**config.mk**
```make
export PLATFORM = asap7
export DESIGN_NAME = wb_arbiter
export DESIGN_NICKNAME = d
export VERILOG_FILES = /design/src/rtl/wb_arbiter.sv
export SDC_FILE = /design/constraint.sdc
export NUM_CORES = 1
export LEC_CHECK = 0
export BUFFER_PORTS_ARGS = -buffer_cell BUFx4_ASAP7_75t_R
export CORE_MARGIN = 3
export CORE_UTILIZATION = 55
export CORNER = BC
export DETAILED_ROUTE_END_ITERATION = 16
export GPL_TIMING_DRIVEN = 0
export HOLD_SLACK_MARGIN = 8.0
export MAX_ROUTING_LAYER = M5
export PLACE_DENSITY = 0.89
export SLEW_MARGIN = 20
export SYNTH_ARGS = -nofsm -noshare
export SYNTH_HDL_FRONTEND = slang
export SYNTH_SLANG_ARGS = --single-unit
```
**constraint.sdc**
```tcl
# times in ps, capacitances in fF
create_clock -name clk -period 170 [get_ports clk]
set_input_delay 34 -clock clk [delete_from_list [all_inputs] [get_ports clk]]
set_output_delay 34 -clock clk [all_outputs]
set_load 2 [all_outputs]
```
**src/rtl/wb_arbiter.sv**
```systemverilog
// Writeback arbiter: merges ALU and load results onto one register-file write port.
// Optional operand forwarding outputs are enabled with the WB_FORWARD_EN macro.
module wb_arbiter #(
    parameter int unsigned DATA_BUS_WIDTH    = 16,
    parameter int unsigned REGFILE_ADDR_BITS = 3,
    parameter int unsigned LQ_DEPTH          = 2
) (
    input  logic                         clk,
    input  logic                         reset,
    input  logic                         alu_valid,
    input  logic [REGFILE_ADDR_BITS-1:0] alu_addr,
    input  logic [DATA_BUS_WIDTH-1:0]    alu_data,
    input  logic                         ld_valid,
    output logic                         ld_ready,
    input  logic [REGFILE_ADDR_BITS-1:0] ld_addr,
    input  logic [DATA_BUS_WIDTH-1:0]    ld_data,
    output logic                         write_enable,
    output logic [REGFILE_ADDR_BITS-1:0] write_addr,
    output logic [DATA_BUS_WIDTH-1:0]    write_data,
`ifdef WB_FORWARD_EN
    input  logic [REGFILE_ADDR_BITS-1:0] fwd_addr1,
    input  logic [REGFILE_ADDR_BITS-1:0] fwd_addr2,
    output logic                         fwd_hit1,
    output logic                         fwd_hit2,
    output logic [DATA_BUS_WIDTH-1:0]    fwd_data1,
    output logic [DATA_BUS_WIDTH-1:0]    fwd_data2,
`endif
    output logic                         pending
);

    localparam int unsigned PtrW = $clog2(LQ_DEPTH);
    localparam int unsigned CntW = $clog2(LQ_DEPTH + 1);

    logic [LQ_DEPTH-1:0]          live_q, live_d;
    logic [REGFILE_ADDR_BITS-1:0] addr_q [LQ_DEPTH];
    logic [REGFILE_ADDR_BITS-1:0] addr_d [LQ_DEPTH];
    logic [DATA_BUS_WIDTH-1:0]    data_q [LQ_DEPTH];
    logic [DATA_BUS_WIDTH-1:0]    data_d [LQ_DEPTH];
    logic [PtrW-1:0]              rd_ptr_q, rd_ptr_d;
    logic [PtrW-1:0]              wr_ptr_q, wr_ptr_d;
    logic [CntW-1:0]              count_q, count_d;

    logic                         we_q, we_d;
    logic [REGFILE_ADDR_BITS-1:0] waddr_q, waddr_d;
    logic [DATA_BUS_WIDTH-1:0]    wdata_q, wdata_d;

    logic ld_xfer, q_empty, pop, bypass, push;

    assign ld_ready = (count_q != CntW'(LQ_DEPTH));
    assign ld_xfer  = ld_valid && ld_ready;
    assign q_empty  = (count_q == '0);
    assign pop      = !alu_valid && !q_empty;
    assign bypass   = !alu_valid && q_empty && ld_xfer;
    assign push     = ld_xfer && !bypass;

    always_comb begin
        live_d   = live_q;
        addr_d   = addr_q;
        data_d   = data_q;
        rd_ptr_d = rd_ptr_q;
        wr_ptr_d = wr_ptr_q;
        count_d  = count_q;
        we_d     = 1'b0;
        waddr_d  = waddr_q;
        wdata_d  = wdata_q;

        if (alu_valid) begin
            we_d    = (alu_addr != '0);
            waddr_d = alu_addr;
            wdata_d = alu_data;
            // A younger ALU write makes any queued load to the same register obsolete.
            for (int unsigned i = 0; i < LQ_DEPTH; i++) begin
                if (addr_q[i] == alu_addr) begin
                    live_d[i] = 1'b0;
                end
            end
        end else if (pop) begin
            we_d     = live_q[rd_ptr_q] && (addr_q[rd_ptr_q] != '0);
            waddr_d  = addr_q[rd_ptr_q];
            wdata_d  = data_q[rd_ptr_q];
            rd_ptr_d = rd_ptr_q + PtrW'(1);
        end else if (bypass) begin
            we_d    = (ld_addr != '0);
            waddr_d = ld_addr;
            wdata_d = ld_data;
        end

        if (push) begin
            // A load arriving alongside an ALU write to the same register is the older one.
            live_d[wr_ptr_q] = !(alu_valid && (ld_addr == alu_addr));
            addr_d[wr_ptr_q] = ld_addr;
            data_d[wr_ptr_q] = ld_data;
            wr_ptr_d         = wr_ptr_q + PtrW'(1);
        end

        unique case ({push, pop})
            2'b10:   count_d = count_q + CntW'(1);
            2'b01:   count_d = count_q - CntW'(1);
            default: count_d = count_q;
        endcase
    end

    always_ff @(posedge clk or posedge reset) begin
        if (reset) begin
            live_q   <= '0;
            rd_ptr_q <= '0;
            wr_ptr_q <= '0;
            count_q  <= '0;
            we_q     <= 1'b0;
            waddr_q  <= '0;
            wdata_q  <= '0;
            for (int unsigned i = 0; i < LQ_DEPTH; i++) begin
                addr_q[i] <= '0;
                data_q[i] <= '0;
            end
        end else begin
            live_q   <= live_d;
            rd_ptr_q <= rd_ptr_d;
            wr_ptr_q <= wr_ptr_d;
            count_q  <= count_d;
            we_q     <= we_d;
            waddr_q  <= waddr_d;
            wdata_q  <= wdata_d;
            addr_q   <= addr_d;
            data_q   <= data_d;
        end
    end

    assign write_enable = we_q;
    assign write_addr   = waddr_q;
    assign write_data   = wdata_q;
    assign pending      = !q_empty || we_q;

`ifdef WB_FORWARD_EN
    assign fwd_hit1  = we_q && (waddr_q == fwd_addr1) && (fwd_addr1 != '0);
    assign fwd_hit2  = we_q && (waddr_q == fwd_addr2) && (fwd_addr2 != '0);
    assign fwd_data1 = wdata_q;
    assign fwd_data2 = wdata_q;
`endif

endmodule

```
==> flow_summary_export.csv, run 1 <==
group,metric,value,unit
route,drt_first_pass_iters,4,
timing,rsz0062_at_grt,"yes",
route,wl_per_cell,2.29,microns
timing,relSlewSlack,0.678,
layout,area_growth,34.4,%
route,wl,1.37,mm
synth,synth_area,51.1,sq um
placement,post-place-ws,-10.7,ps
status,failed_checks,"negative setup slack",
worst_setup_path,crit_path_end_kind,"output port",
timing,setup_slack,-14.2,ps
timing,fin_crit_sh,1.08,
route,wl_m3,683,microns
synth,synth_common_cells,"66 x NAND2x1, 64 x DFFASRHQNx1, 42 x OA21x2",
placement,dp_hpwl,935,microns
floorplanning,die-area,245,sq um
synth,synth_fa_ha_area_frac,0,
synth,ys_seq_area_frac,0.475,
synth,synth_comb_area_leader,"compound AO/OA/AOI/OAI gates",
clock_network,cts-buffers-inserted,9,
route,vias,4044,
worst_setup_path,r2r_slack,-11,ps
timing,fmax,5430,MHz
global_route,grt_pass1_vias,3704,
floorplanning,die_h,15.6,microns
route,post-route-drc-count,0,
pwr,power_density,49300,nW/um^2
worst_setup_path,worstPathArrival,150,ps
route,antenna_left,0,
synth,ys.flop_type,"DFFASRHQNx1",
timing,tns,-222,ps
worst_hold_path,worstHoldPathType,"input pin to asynchronous set/reset pin",
layout,fillers,403,
synth,yosys_warnings,1,
pwr,irDropWorstVdd,13.5,mV
placement,portBuffers,61,
synth,synth.most_common_cell,"NAND2x1",
layout,fin_nets,565,
timing,period_minus_slack,184,ps
synth,synthArstFlopShare,1.00,
clock_network,cts_tree,"done",
worst_setup_path,cp.required,136,ps
timing,holdWs,9.44,ps
clock_network,htree_levels,3,
synth,synth_compound_area_frac,0.219,
layout,drive_gt1_frac,0.494,
synth,synth-seq-cells,64,
timing,finalSetupViolations,33,
clock_network,clk_pin_slew,27,ps
job,cap_violations,0,
pwr,p_leak,39.8,nW
global_route,grt_use_total,0.0827,
clock_network,clk_latency,46,ps
clock_network,cts_root_buf,"BUFx2",
synth,synthXorXnorAreaFrac,0.0377,
timing,worst_pin_slew,103,ps
route,wl_m4,175,microns
clock_network,cts.sinks,64,
timing,finalHoldViolCount,0,
route,vias_per_cell,6.79,
global_route,grt_max_degree,36,
worst_setup_path,reg2reg_from,"count_q[1]$_DFFE_PP0P_",
synth,synth.distinct_cells,24,
timing,slew_viol_final,0,
worst_setup_path,cp_max_fo,4,
global_route,grt_first_pass_wirelength,2.01,mm
global_route,overflow,0,
synth,synth.avg_cell_area,0.144,sq um
synth,syn_inst,355,
synth,synth_top_area_frac,0.475,
synth,synth.area.top_cells,"DFFASRHQNx1 47%, NAND2x1 11%, OA21x2 8.4%, AO21x1 5.8%, AO32x1 3.9%",
worst_setup_path,startpoint_type,"register",
clock_network,clock_path_buffers,2,
worst_setup_path,crit_type,"register to output port",
timing,skew,3.27,ps
floorplanning,start_util,0.579,
floorplanning,row_count,34,
synth,synthSimpleGateAreaFrac,0.195,
floorplanning,coreArea,88.2,sq um
worst_setup_path,startpoint,"count_q[1]$_DFFE_PP0P_",
route,drt_iter0_markers,86,
route,m2_length,430,microns
placement,gp_congestion,0.602,
status,status,"finished, violations left",
floorplanning,num_io_pins,64,
synth,yosysTopAreaCell,"DFFASRHQNx1",
layout,diodes,0,
floorplanning,die_w,15.6,microns
==> placed cells by master, fill, tap and decap left out, drive strengths merged <==
cell type / instances
OA21: 42
XNOR2: 4
OA33: 5
XOR2: 8
DFFASRHQN: 64
TIEHI: 64
NAND2: 67
NOR2: 3
AND4: 3
OAI22: 1
AO21: 34
AO32: 17
AO211: 1
AO221: 1
OR2: 17
INV: 37
AND2: 20
BUF: 131
OR3: 3
OA211: 6
==> worst max-delay path, cell delays in order, from the launching register on <==
cell and delay (ps):
DFFASRHQNx1 45, BUFx6f 18, NAND2x2 12, OR2x2 17, BUFx6f 12
==> report_power, final <==
| group | internal [mW] | leakage, nW | switching, mW |
|---|---|---|---|
| clock | 0.201 | 1.27 | 0.218 |
| combinational | 0.999 | 30.7 | 0.785 |
| sequential | 0.978 | 7.82 | 0.205 |
| total | 2.18 | 39.8 | 1.21 |
==> layer usage <==
layer / GRT usage / vias to the layer above / share of wire
M1: - / 1456 / -
M5: 0.0280 / 0 / 0.055
M2: 0.134 / 2179 / 0.32
M7: - / - / 0
M4: 0.0209 / 56 / 0.13
M6: - / 0 / 0
M3: 0.126 / 353 / 0.50
==> worst paths after layout <==
kind,endpoint,cells after the start
max in group asynchronous,write_addr[0]$_DFFE_PP0P_,3
min in group clk,count_q[1]$_DFFE_PP0P_,3
worst min-delay path,write_data[3]$_DFFE_PP0P_,2
worst min register to register,write_data[11]$_DFFE_PP0P_,2
worst max register to register,addr_q[0]$_DFFE_PP0P_,7
worst max-delay path,pending,4
==> per-stage QoR <==
stage                     utilization  area [sq um]  cells  power [mW]
after global routing            0.778          68.7    596        3.48
after global placement          0.703          62.1    547        2.71
after CTS                       0.757          66.8    587        3.26
after detailed placement        0.707          62.4    548        2.74
final                           0.778          68.7    596        3.39
after floorplan                     -          53.9    418        2.39
==> kinds of logic (layout without fill, tap and decap cells) <==
logic type | after synthesis | after routing
compound gates | 107 | 107
xor+xnor | 12 | 12
flops | 64 | 64
other cells | 1 | 64
buf+inv | 58 | 168
simple gates | 113 | 113
==> state kept, by name, indices dropped and copies added (netlist names) <==
register and count:
data_q 32, addr_q 6, write_addr 3, write_enable 1, write_data 16, live_q 2, wr_ptr_q 1, rd_ptr_q 1
count_q 2
==> final cells by class <==
type | count | area, sq um | area share
repair buffers | 95 | 9.59 | 0.140
tie cells | 64 | 2.80 | 0.0408
well taps | 68 | 1.98 | 0.0289
clock inverters | 3 | 0.262 | 0.00382
flip-flops and latches | 64 | 24.3 | 0.353
multi-input cells | 232 | 24.2 | 0.353
inverters | 34 | 1.56 | 0.0227
plain buffers | 23 | 2.55 | 0.0372
clock buffers | 13 | 1.41 | 0.0206
==> what timing repair did <==
item | 4_1_cts | 5_1_grt
pin swaps | 5 | 4
endpoints found under the setup margin | 58 | 44
hold buffers | 16 | 3
gates cloned | 3 | 2
resized for setup | 34 | 29
setup buffers | 4 | 5
hold endpoints to repair | 32 | 6
(Power assumes the default switching activity.)
==> inputs of run 2 (changes only) <==
--- a/config.mk
+++ b/config.mk
@@ -5,15 +5,15 @@
 export SDC_FILE = /design/constraint.sdc
 export NUM_CORES = 1
 export LEC_CHECK = 0
+export ABC_AREA = 1
 export BUFFER_PORTS_ARGS = -buffer_cell BUFx4_ASAP7_75t_R
-export CORE_MARGIN = 3
 export CORE_UTILIZATION = 55
 export CORNER = BC
 export DETAILED_ROUTE_END_ITERATION = 16
 export GPL_TIMING_DRIVEN = 0
 export HOLD_SLACK_MARGIN = 8.0
 export MAX_ROUTING_LAYER = M5
-export PLACE_DENSITY = 0.89
+export PLACE_DENSITY = 0.88
 export SLEW_MARGIN = 20
 export SYNTH_ARGS = -nofsm -noshare
 export SYNTH_HDL_FRONTEND = slang
==> run 2 against run 1 <==
The flow still finishes with violations (negative setup slack). Synthesized cell count increased by 17%. Routed wire length up 3.9%. Sequential share of layout area fell by 5.0 points. Fmax shrank 5.6%. Clock-buffer cell count up 1. Power rose by 13%. First-iteration DRC count fell by 34%. Final cell count grew 16%. Clock skew up 1.3 ps. Critical path type is now register to register. Largest power group unchanged.
==> flow_summary_export.csv, run 2 <==
group,metric,value,unit
status,status,"finished, violations left",
status,failed_checks,"negative setup slack",
worst_setup_path,crit_type,"register to register",
layout,fillers,417,
global_route,grt_max_degree,36,
synth,synth-seq-cells,64,
timing,finalHoldViolCount,0,
layout,final_cell_mix,"97 x OAI21x1, 64 x DFFASRHQNx1, 64 x TIEHIx1, 59 x BUFx4, 58 x BUFx2",
placement,placed_cells,614,
global_route,overflow,0,
worst_setup_path,cp_max_fo,10,
global_route,grt_first_pass_wirelength,2.19,mm
placement,post-place-ws,-23.6,ps
synth,synth.area.top_cells,"DFFASRHQNx1 42%, OAI21x1 20%, NAND2x1 13%, AND2x2 3.5%, INVx1 3.4%",
timing,rsz0062_at_grt,"yes",
synth,syn_inst,416,
pwr,power_frac_comb,0.580,
route,wl,1.42,mm
pwr,p_sw,1.62,mW
route,antenna_left,0,
pwr,p_leak,45.1,nW
synth,synthArstFlopShare,1.00,
pwr,power_density,47700,nW/um^2
route,vias_per_cell,6.58,
pwr,p_clk_frac,0.109,
layout,diodes,0,
synth,synth_common_cells,"97 x OAI21x1, 87 x NAND2x1, 64 x DFFASRHQNx1",
route,drt_iter0_markers,57,
worst_setup_path,crit_path_end_kind,"register",
floorplanning,start_util,0.565,
clock_network,cts_root_buf,"BUFx2",
timing,finalSetupViolations,63,
floorplanning,die_w,12.2,microns
synth,synth_area,57.6,sq um
clock_network,cts_tree,"done",
pwr,sw_frac_of_total,0.424,
placement,dp_hpwl,907,microns
route,wl_m4,173,microns
timing,fin_crit_sh,1.15,
synth,synth_top_area_frac,0.421,
synth,synth.most_common_cell,"OAI21x1",
clock_network,htree_levels,3,
global_route,grt_pass1_vias,4298,
worst_hold_path,worstHoldPathType,"input pin to register",
synth,yosys_warnings,1,
placement,gp_congestion,0.618,
route,m2_length,455,microns
job,cap_violations,0,
floorplanning,die_h,12.2,microns
clock_network,clk_latency,47,ps
clock_network,cts-buffers-inserted,9,
timing,setup_slack,-25.2,ps
floorplanning,num_io_pins,64,
synth,synth.avg_cell_area,0.138,sq um
pwr,irDropWorstVdd,17.6,mV
route,vias,4558,
layout,top_register,"data_q",
clock_network,clock_path_buffers,2,
placement,portBuffers,60,
clock_network,clk_pin_slew,26,ps
timing,relSlewSlack,0.657,
worst_setup_path,startpoint_type,"register",
timing,fmax,5120,MHz
layout,layout_commonest_cell,"OAI21x1",
timing,period_minus_slack,195,ps
layout,fin_util,0.786,
floorplanning,die-area,150,sq um
pwr,power,3.82,mW
timing,tns,-955,ps
layout,largest_register_ffs,32,
timing,skew,4.58,ps
floorplanning,row_count,37,
synth,ys_seq_area_frac,0.421,
timing,worst_pin_slew,110,ps
route,post-route-drc-count,0,
synth,yosysTopAreaCell,"DFFASRHQNx1",
clock_network,cts.sinks,64,
layout,fin_nets,657,
pwr,internal_power,2.20,mW
layout,fin_cells,693,
worst_setup_path,worstPathArrival,227,ps
timing,slew_viol_final,0,
route,wl_per_cell,2.05,microns
route,drt_first_pass_iters,2,
synth,ys.flop_type,"DFFASRHQNx1",
global_route,grt_use_total,0.152,
floorplanning,coreArea,102,sq um
synth,synth.distinct_cells,26,
route,wl_m3,736,microns
layout,drive_gt1_frac,0.399,
worst_setup_path,cp.required,202,ps
layout,area_growth,39.1,%
pwr,seqPwrFrac,0.311,
[run 2: cell families after synthesis]
| kind of cell | synth area share |
|---|---|
| simple gates | 0.228 |
| buf+inv | 0.0782 |
| xor+xnor | 0.0167 |
| compound gates | 0.255 |
| other cells | 0.000759 |
| flops | 0.421 |
[run 2: per-layer routing]
| layer | up-vias | track usage | share of wire |
|---|---|---|---|
| M7 | - | - | 0 |
| M6 | 0 | - | 0 |
| M5 | 0 | 0.0412 | 0.037 |
| M4 | 52 | 0.0286 | 0.12 |
| M3 | 357 | 0.241 | 0.52 |
| M2 | 2487 | 0.259 | 0.32 |
| M1 | 1662 | - | - |
[run 2: power groups by stage]
stage                     clock, mW  combinational, mW  sequential [mW]
after global placement            0               1.78             1.19
after floorplan                   0               1.44             1.17
after CTS                     0.412               2.10             1.18
after detailed placement          0               1.81             1.19
after global routing          0.431               2.30             1.20
final                         0.418               2.22             1.19
[run 2: worst paths after layout]
check | start | endpoint | slack (ps) | cells after the start
hold reg to reg | data_q[31]$_DFFE_PP0P_ | data_q[31]$_DFFE_PP0P_ | 38 | 1
hold / removal | ld_data[8] | data_q[8]$_DFFE_PP0P_ | 14 | 4
min in group asynchronous | reset | write_data[1]$_DFFE_PP0P_ | 19 | 3
max in group asynchronous | reset | data_q[27]$_DFFE_PP0P_ | 85 | 4
setup / recovery | count_q[0]$_DFFE_PP0P_ | data_q[18]$_DFFE_PP0P_ | -25 | 7
setup reg to reg | count_q[0]$_DFFE_PP0P_ | data_q[18]$_DFFE_PP0P_ | -25 | 7
[run 2: what timing repair did]
| item | in CTS | in global routing |
|---|---|---|
| gates resized for setup | 61 | 20 |
| hold buffers | 34 | 5 |
| setup endpoints to repair | 64 | 65 |
| gates cloned | 3 | 0 |
| pin swaps | 10 | 13 |
| setup buffers | 18 | 6 |
| hold endpoints to repair | 54 | 7 |
[run 2: area by class of cell]
class	count	area (sq um)	area share
clock inverters	1	0.0875	0.00109
clock buffers	14	1.50	0.0188
multi-input cells	278	31.0	0.387
well taps	74	2.16	0.0269
plain buffers	23	3.15	0.0393
repair buffers	126	12.7	0.159
flip-flops and latches	64	24.3	0.303
tie cells	64	2.80	0.0350
inverters	49	2.41	0.0300
[run 2: through the flow]
| stage | hold slack, ps | cell area [sq um] |
|---|---|---|
| floorplan | 35.9 | 60.6 |
| global placement | 36.9 | 68.9 |
| detailed placement | 37.3 | 69.2 |
| CTS | 8.04 | 78.4 |
| global route | 11.3 | 80.1 |
| finish | 13.8 | 80.1 |
[run 2: critical path, cell delays in order (launching register included)]
cell	delay, ps
DFFASRHQNx1	46
BUFx6f	18
INVx5	9
OAI21x1	24
NOR3x1	29
BUFx6f	23
BUFx12f	16
OAI21x1	9
==> inputs of run 3 (changes only) <==
--- a/config.mk
+++ b/config.mk
@@ -7,13 +7,13 @@
 export LEC_CHECK = 0
 export ABC_AREA = 1
 export BUFFER_PORTS_ARGS = -buffer_cell BUFx4_ASAP7_75t_R
-export CORE_UTILIZATION = 55
+export CORE_UTILIZATION = 30
 export CORNER = BC
 export DETAILED_ROUTE_END_ITERATION = 16
 export GPL_TIMING_DRIVEN = 0
 export HOLD_SLACK_MARGIN = 8.0
 export MAX_ROUTING_LAYER = M5
-export PLACE_DENSITY = 0.88
+export PLACE_DENSITY = 0.59
 export SLEW_MARGIN = 20
 export SYNTH_ARGS = -nofsm -noshare
 export SYNTH_HDL_FRONTEND = slang
==> run 3 against run 2 <==
Hold slack worse by 3.4 ps. Sequential power about the same. Non-clock buffer count down 8. Register-to-register slack better by 12 ps. Largest power group unchanged. Power down 2.7%. The flow still finishes with violations (negative setup slack). Critical endpoint is now pending. Highest routed layer unchanged. Clock skew down 1.3 ps. First-iteration DRC count down 19%. Via count down 5.5%. Critical path depth down 3. Utilization down 37 points. Sequential share of layout area up 0.33 points.
==> flow_summary_export.csv, run 3 (synthesis results as in run 2) <==
group,metric,value,unit
status,status,"finished, violations left",
status,failed_checks,"negative setup slack",
route,vias,4306,
worst_setup_path,critPathCapture,"pending",
layout,layout_commonest_cell,"OAI21x1",
timing,rsz0062_at_grt,"yes",
layout,top_register,"data_q",
job,cap_violations,0,
route,wl,1.38,mm
timing,finalHoldViolCount,0,
placement,placed_cells,643,
clock_network,clk_latency,46,ps
floorplanning,row_count,51,
timing,slew_viol_final,0,
layout,fin_cells,713,
layout,fin_nets,649,
timing,period_minus_slack,185,ps
worst_setup_path,reg2reg_from,"count_q[0]$_DFFE_PP0P_",
timing,setup_slack,-14.7,ps
global_route,grt_first_pass_wirelength,2.17,mm
route,m2_length,553,microns
timing,fmax,5420,MHz
clock_network,cts.sinks,64,
worst_setup_path,cp_slowest_cell,"DFFASRHQNx1",
timing,relSlewSlack,0.771,
route,wl_per_cell,1.93,microns
worst_setup_path,crit_path_end_kind,"output port",
worst_setup_path,r2r_cells,8,
route,antenna_left,0,
route,drt_iter0_markers,46,
layout,design_area,79.2,sq um
pwr,irDropWorstVdd,9.94,mV
pwr,seqPwrFrac,0.316,
worst_setup_path,cp.required,136,ps
worst_setup_path,r2r_end,"addr_q[2]$_DFFE_PP0P_",
placement,dpl-instance-area,70.3,sq um
floorplanning,coreArea,190,sq um
clock_network,cts-buffers-inserted,9,
clock_network,cts_tree,"done",
floorplanning,start_util,0.303,
global_route,grt_use_total,0.0912,
floorplanning,die_w,15.9,microns
layout,area_growth,37.6,%
pwr,power_frac_comb,0.570,
worst_setup_path,startpoint,"count_q[1]$_DFFE_PP0P_",
worst_hold_path,min_from,"ld_data[15]",
timing,skew,3.29,ps
pwr,p_sw,1.54,mW
pwr,sw_frac_of_total,0.414,
layout,diodes,0,
clock_network,clk_pin_slew,17,ps
placement,dp_hpwl,1.04,mm
worst_setup_path,max_stage_delay,44,ps
timing,finalSetupViolations,62,
pwr,p_clk_frac,0.114,
worst_setup_path,critical_path.cell_chain,"BUFx6f > AND2x4 > NAND2x2 > BUFx6f",
global_route,grt_max_degree,25,
layout,drive_gt1_frac,0.360,
worst_hold_path,worstHoldPathType,"input pin to register",
clock_network,htree_levels,3,
pwr,internal_power,2.18,mW
pwr,p_leak,43.3,nW
worst_setup_path,crit_path_frequent_cell,"BUFx6f",
layout,fillers,925,
floorplanning,num_io_pins,64,
clock_network,cts_root_buf,"BUFx4",
route,post-route-drc-count,0,
pwr,power,3.72,mW
worst_setup_path,r2r_slack,-13,ps
timing,fin_crit_sh,1.09,
layout,final_cell_mix,"97 x OAI21x1, 71 x NAND2x1, 68 x BUFx4, 64 x DFFASRHQNx1, 64 x TIEHIx1",
worst_setup_path,worstPathArrival,151,ps
timing,tns,-447,ps
timing,worst_pin_slew,73.2,ps
clock_network,clock_path_buffers,2,
placement,gp_congestion,0.597,
route,vias_per_cell,6.04,
worst_setup_path,crit_type,"register to output port",
worst_setup_path,cp_max_fo,5,
route,wl_m3,685,microns
worst_setup_path,startpoint_type,"register",
pwr,power_density,46900,nW/um^2
layout,largest_register_ffs,32,
placement,portBuffers,60,
route,wl_m4,87,microns
global_route,overflow,0,
floorplanning,die_h,15.9,microns
route,drt_first_pass_iters,4,
timing,holdWs,10.4,ps
floorplanning,die-area,251,sq um
global_route,grt_pass1_vias,4173,
==> run 3: worst max-delay path, delay by kind of cell, from the launching register on <==
| kind | cells | cell delay [ps] |
|---|---|---|
| buffers and inverters | 2 | 32 |
| DFF | 1 | 44 |
| and+or+nand+nor | 2 | 26 |
==> run 3: worst min-delay path by stage <==
stage,slack [ps],end,depth (start not counted)
final,10,data_q[31]$_DFFE_PP0P_,3
after global placement,37,data_q[5]$_DFFE_PP0P_,1
after global routing,8,write_addr[1]$_DFFE_PP0P_,3
after detailed placement,37,data_q[3]$_DFFE_PP0P_,1
after CTS,8,data_q[7]$_DFFE_PP0P_,3
after floorplan,36,data_q[11]$_DFFE_PP0P_,1
==> run 3: stage by stage <==
stage                util  setup slack [ps]
CTS                 0.410             -15.0
detailed placement  0.369             -23.6
floorplan               -             -6.80
finish              0.416             -14.7
global route        0.416             -19.4
global placement    0.366             -32.7
==> run 3: cell type report <==
| cell class | count | area, sq um | share of cell area |
|---|---|---|---|
| multi-input cells | 278 | 30.0 | 0.378 |
| flip-flops and latches | 64 | 24.3 | 0.306 |
| repair buffers | 117 | 11.9 | 0.150 |
| plain buffers | 24 | 3.35 | 0.0423 |
| well taps | 102 | 2.97 | 0.0375 |
| tie cells | 64 | 2.80 | 0.0353 |
| inverters | 49 | 2.36 | 0.0298 |
| clock buffers | 13 | 1.47 | 0.0186 |
| clock inverters | 2 | 0.160 | 0.00202 |
==> run 3: timing repair <==
item | 4_1_cts | 5_1_grt
setup buffers | 16 | 2
resized for setup | 49 | 14
cloned | 3 | 0
setup endpoints to repair | 64 | 64
hold endpoints to repair | 57 | 4
hold buffers | 31 | 3
pin swaps | 12 | 10
==> run 3: power groups by stage <==
stage	Combinational, mW	Sequential (mW)	Clock [mW]
finish	2.12	1.18	0.422
global route	2.22	1.19	0.443
global placement	1.81	1.19	0
detailed placement	1.83	1.19	0
floorplan	1.44	1.17	0
CTS	2.07	1.18	0.426
==> run 3: metal layers <==
layer  track usage  part of all wire  vias up
M7               -                 0        -
M1               -                 -     1646
M6               -                 0        0
M2           0.162              0.40     2405
M5          0.0231             0.038        0
M4          0.0153             0.063       56
M3           0.141              0.50      199
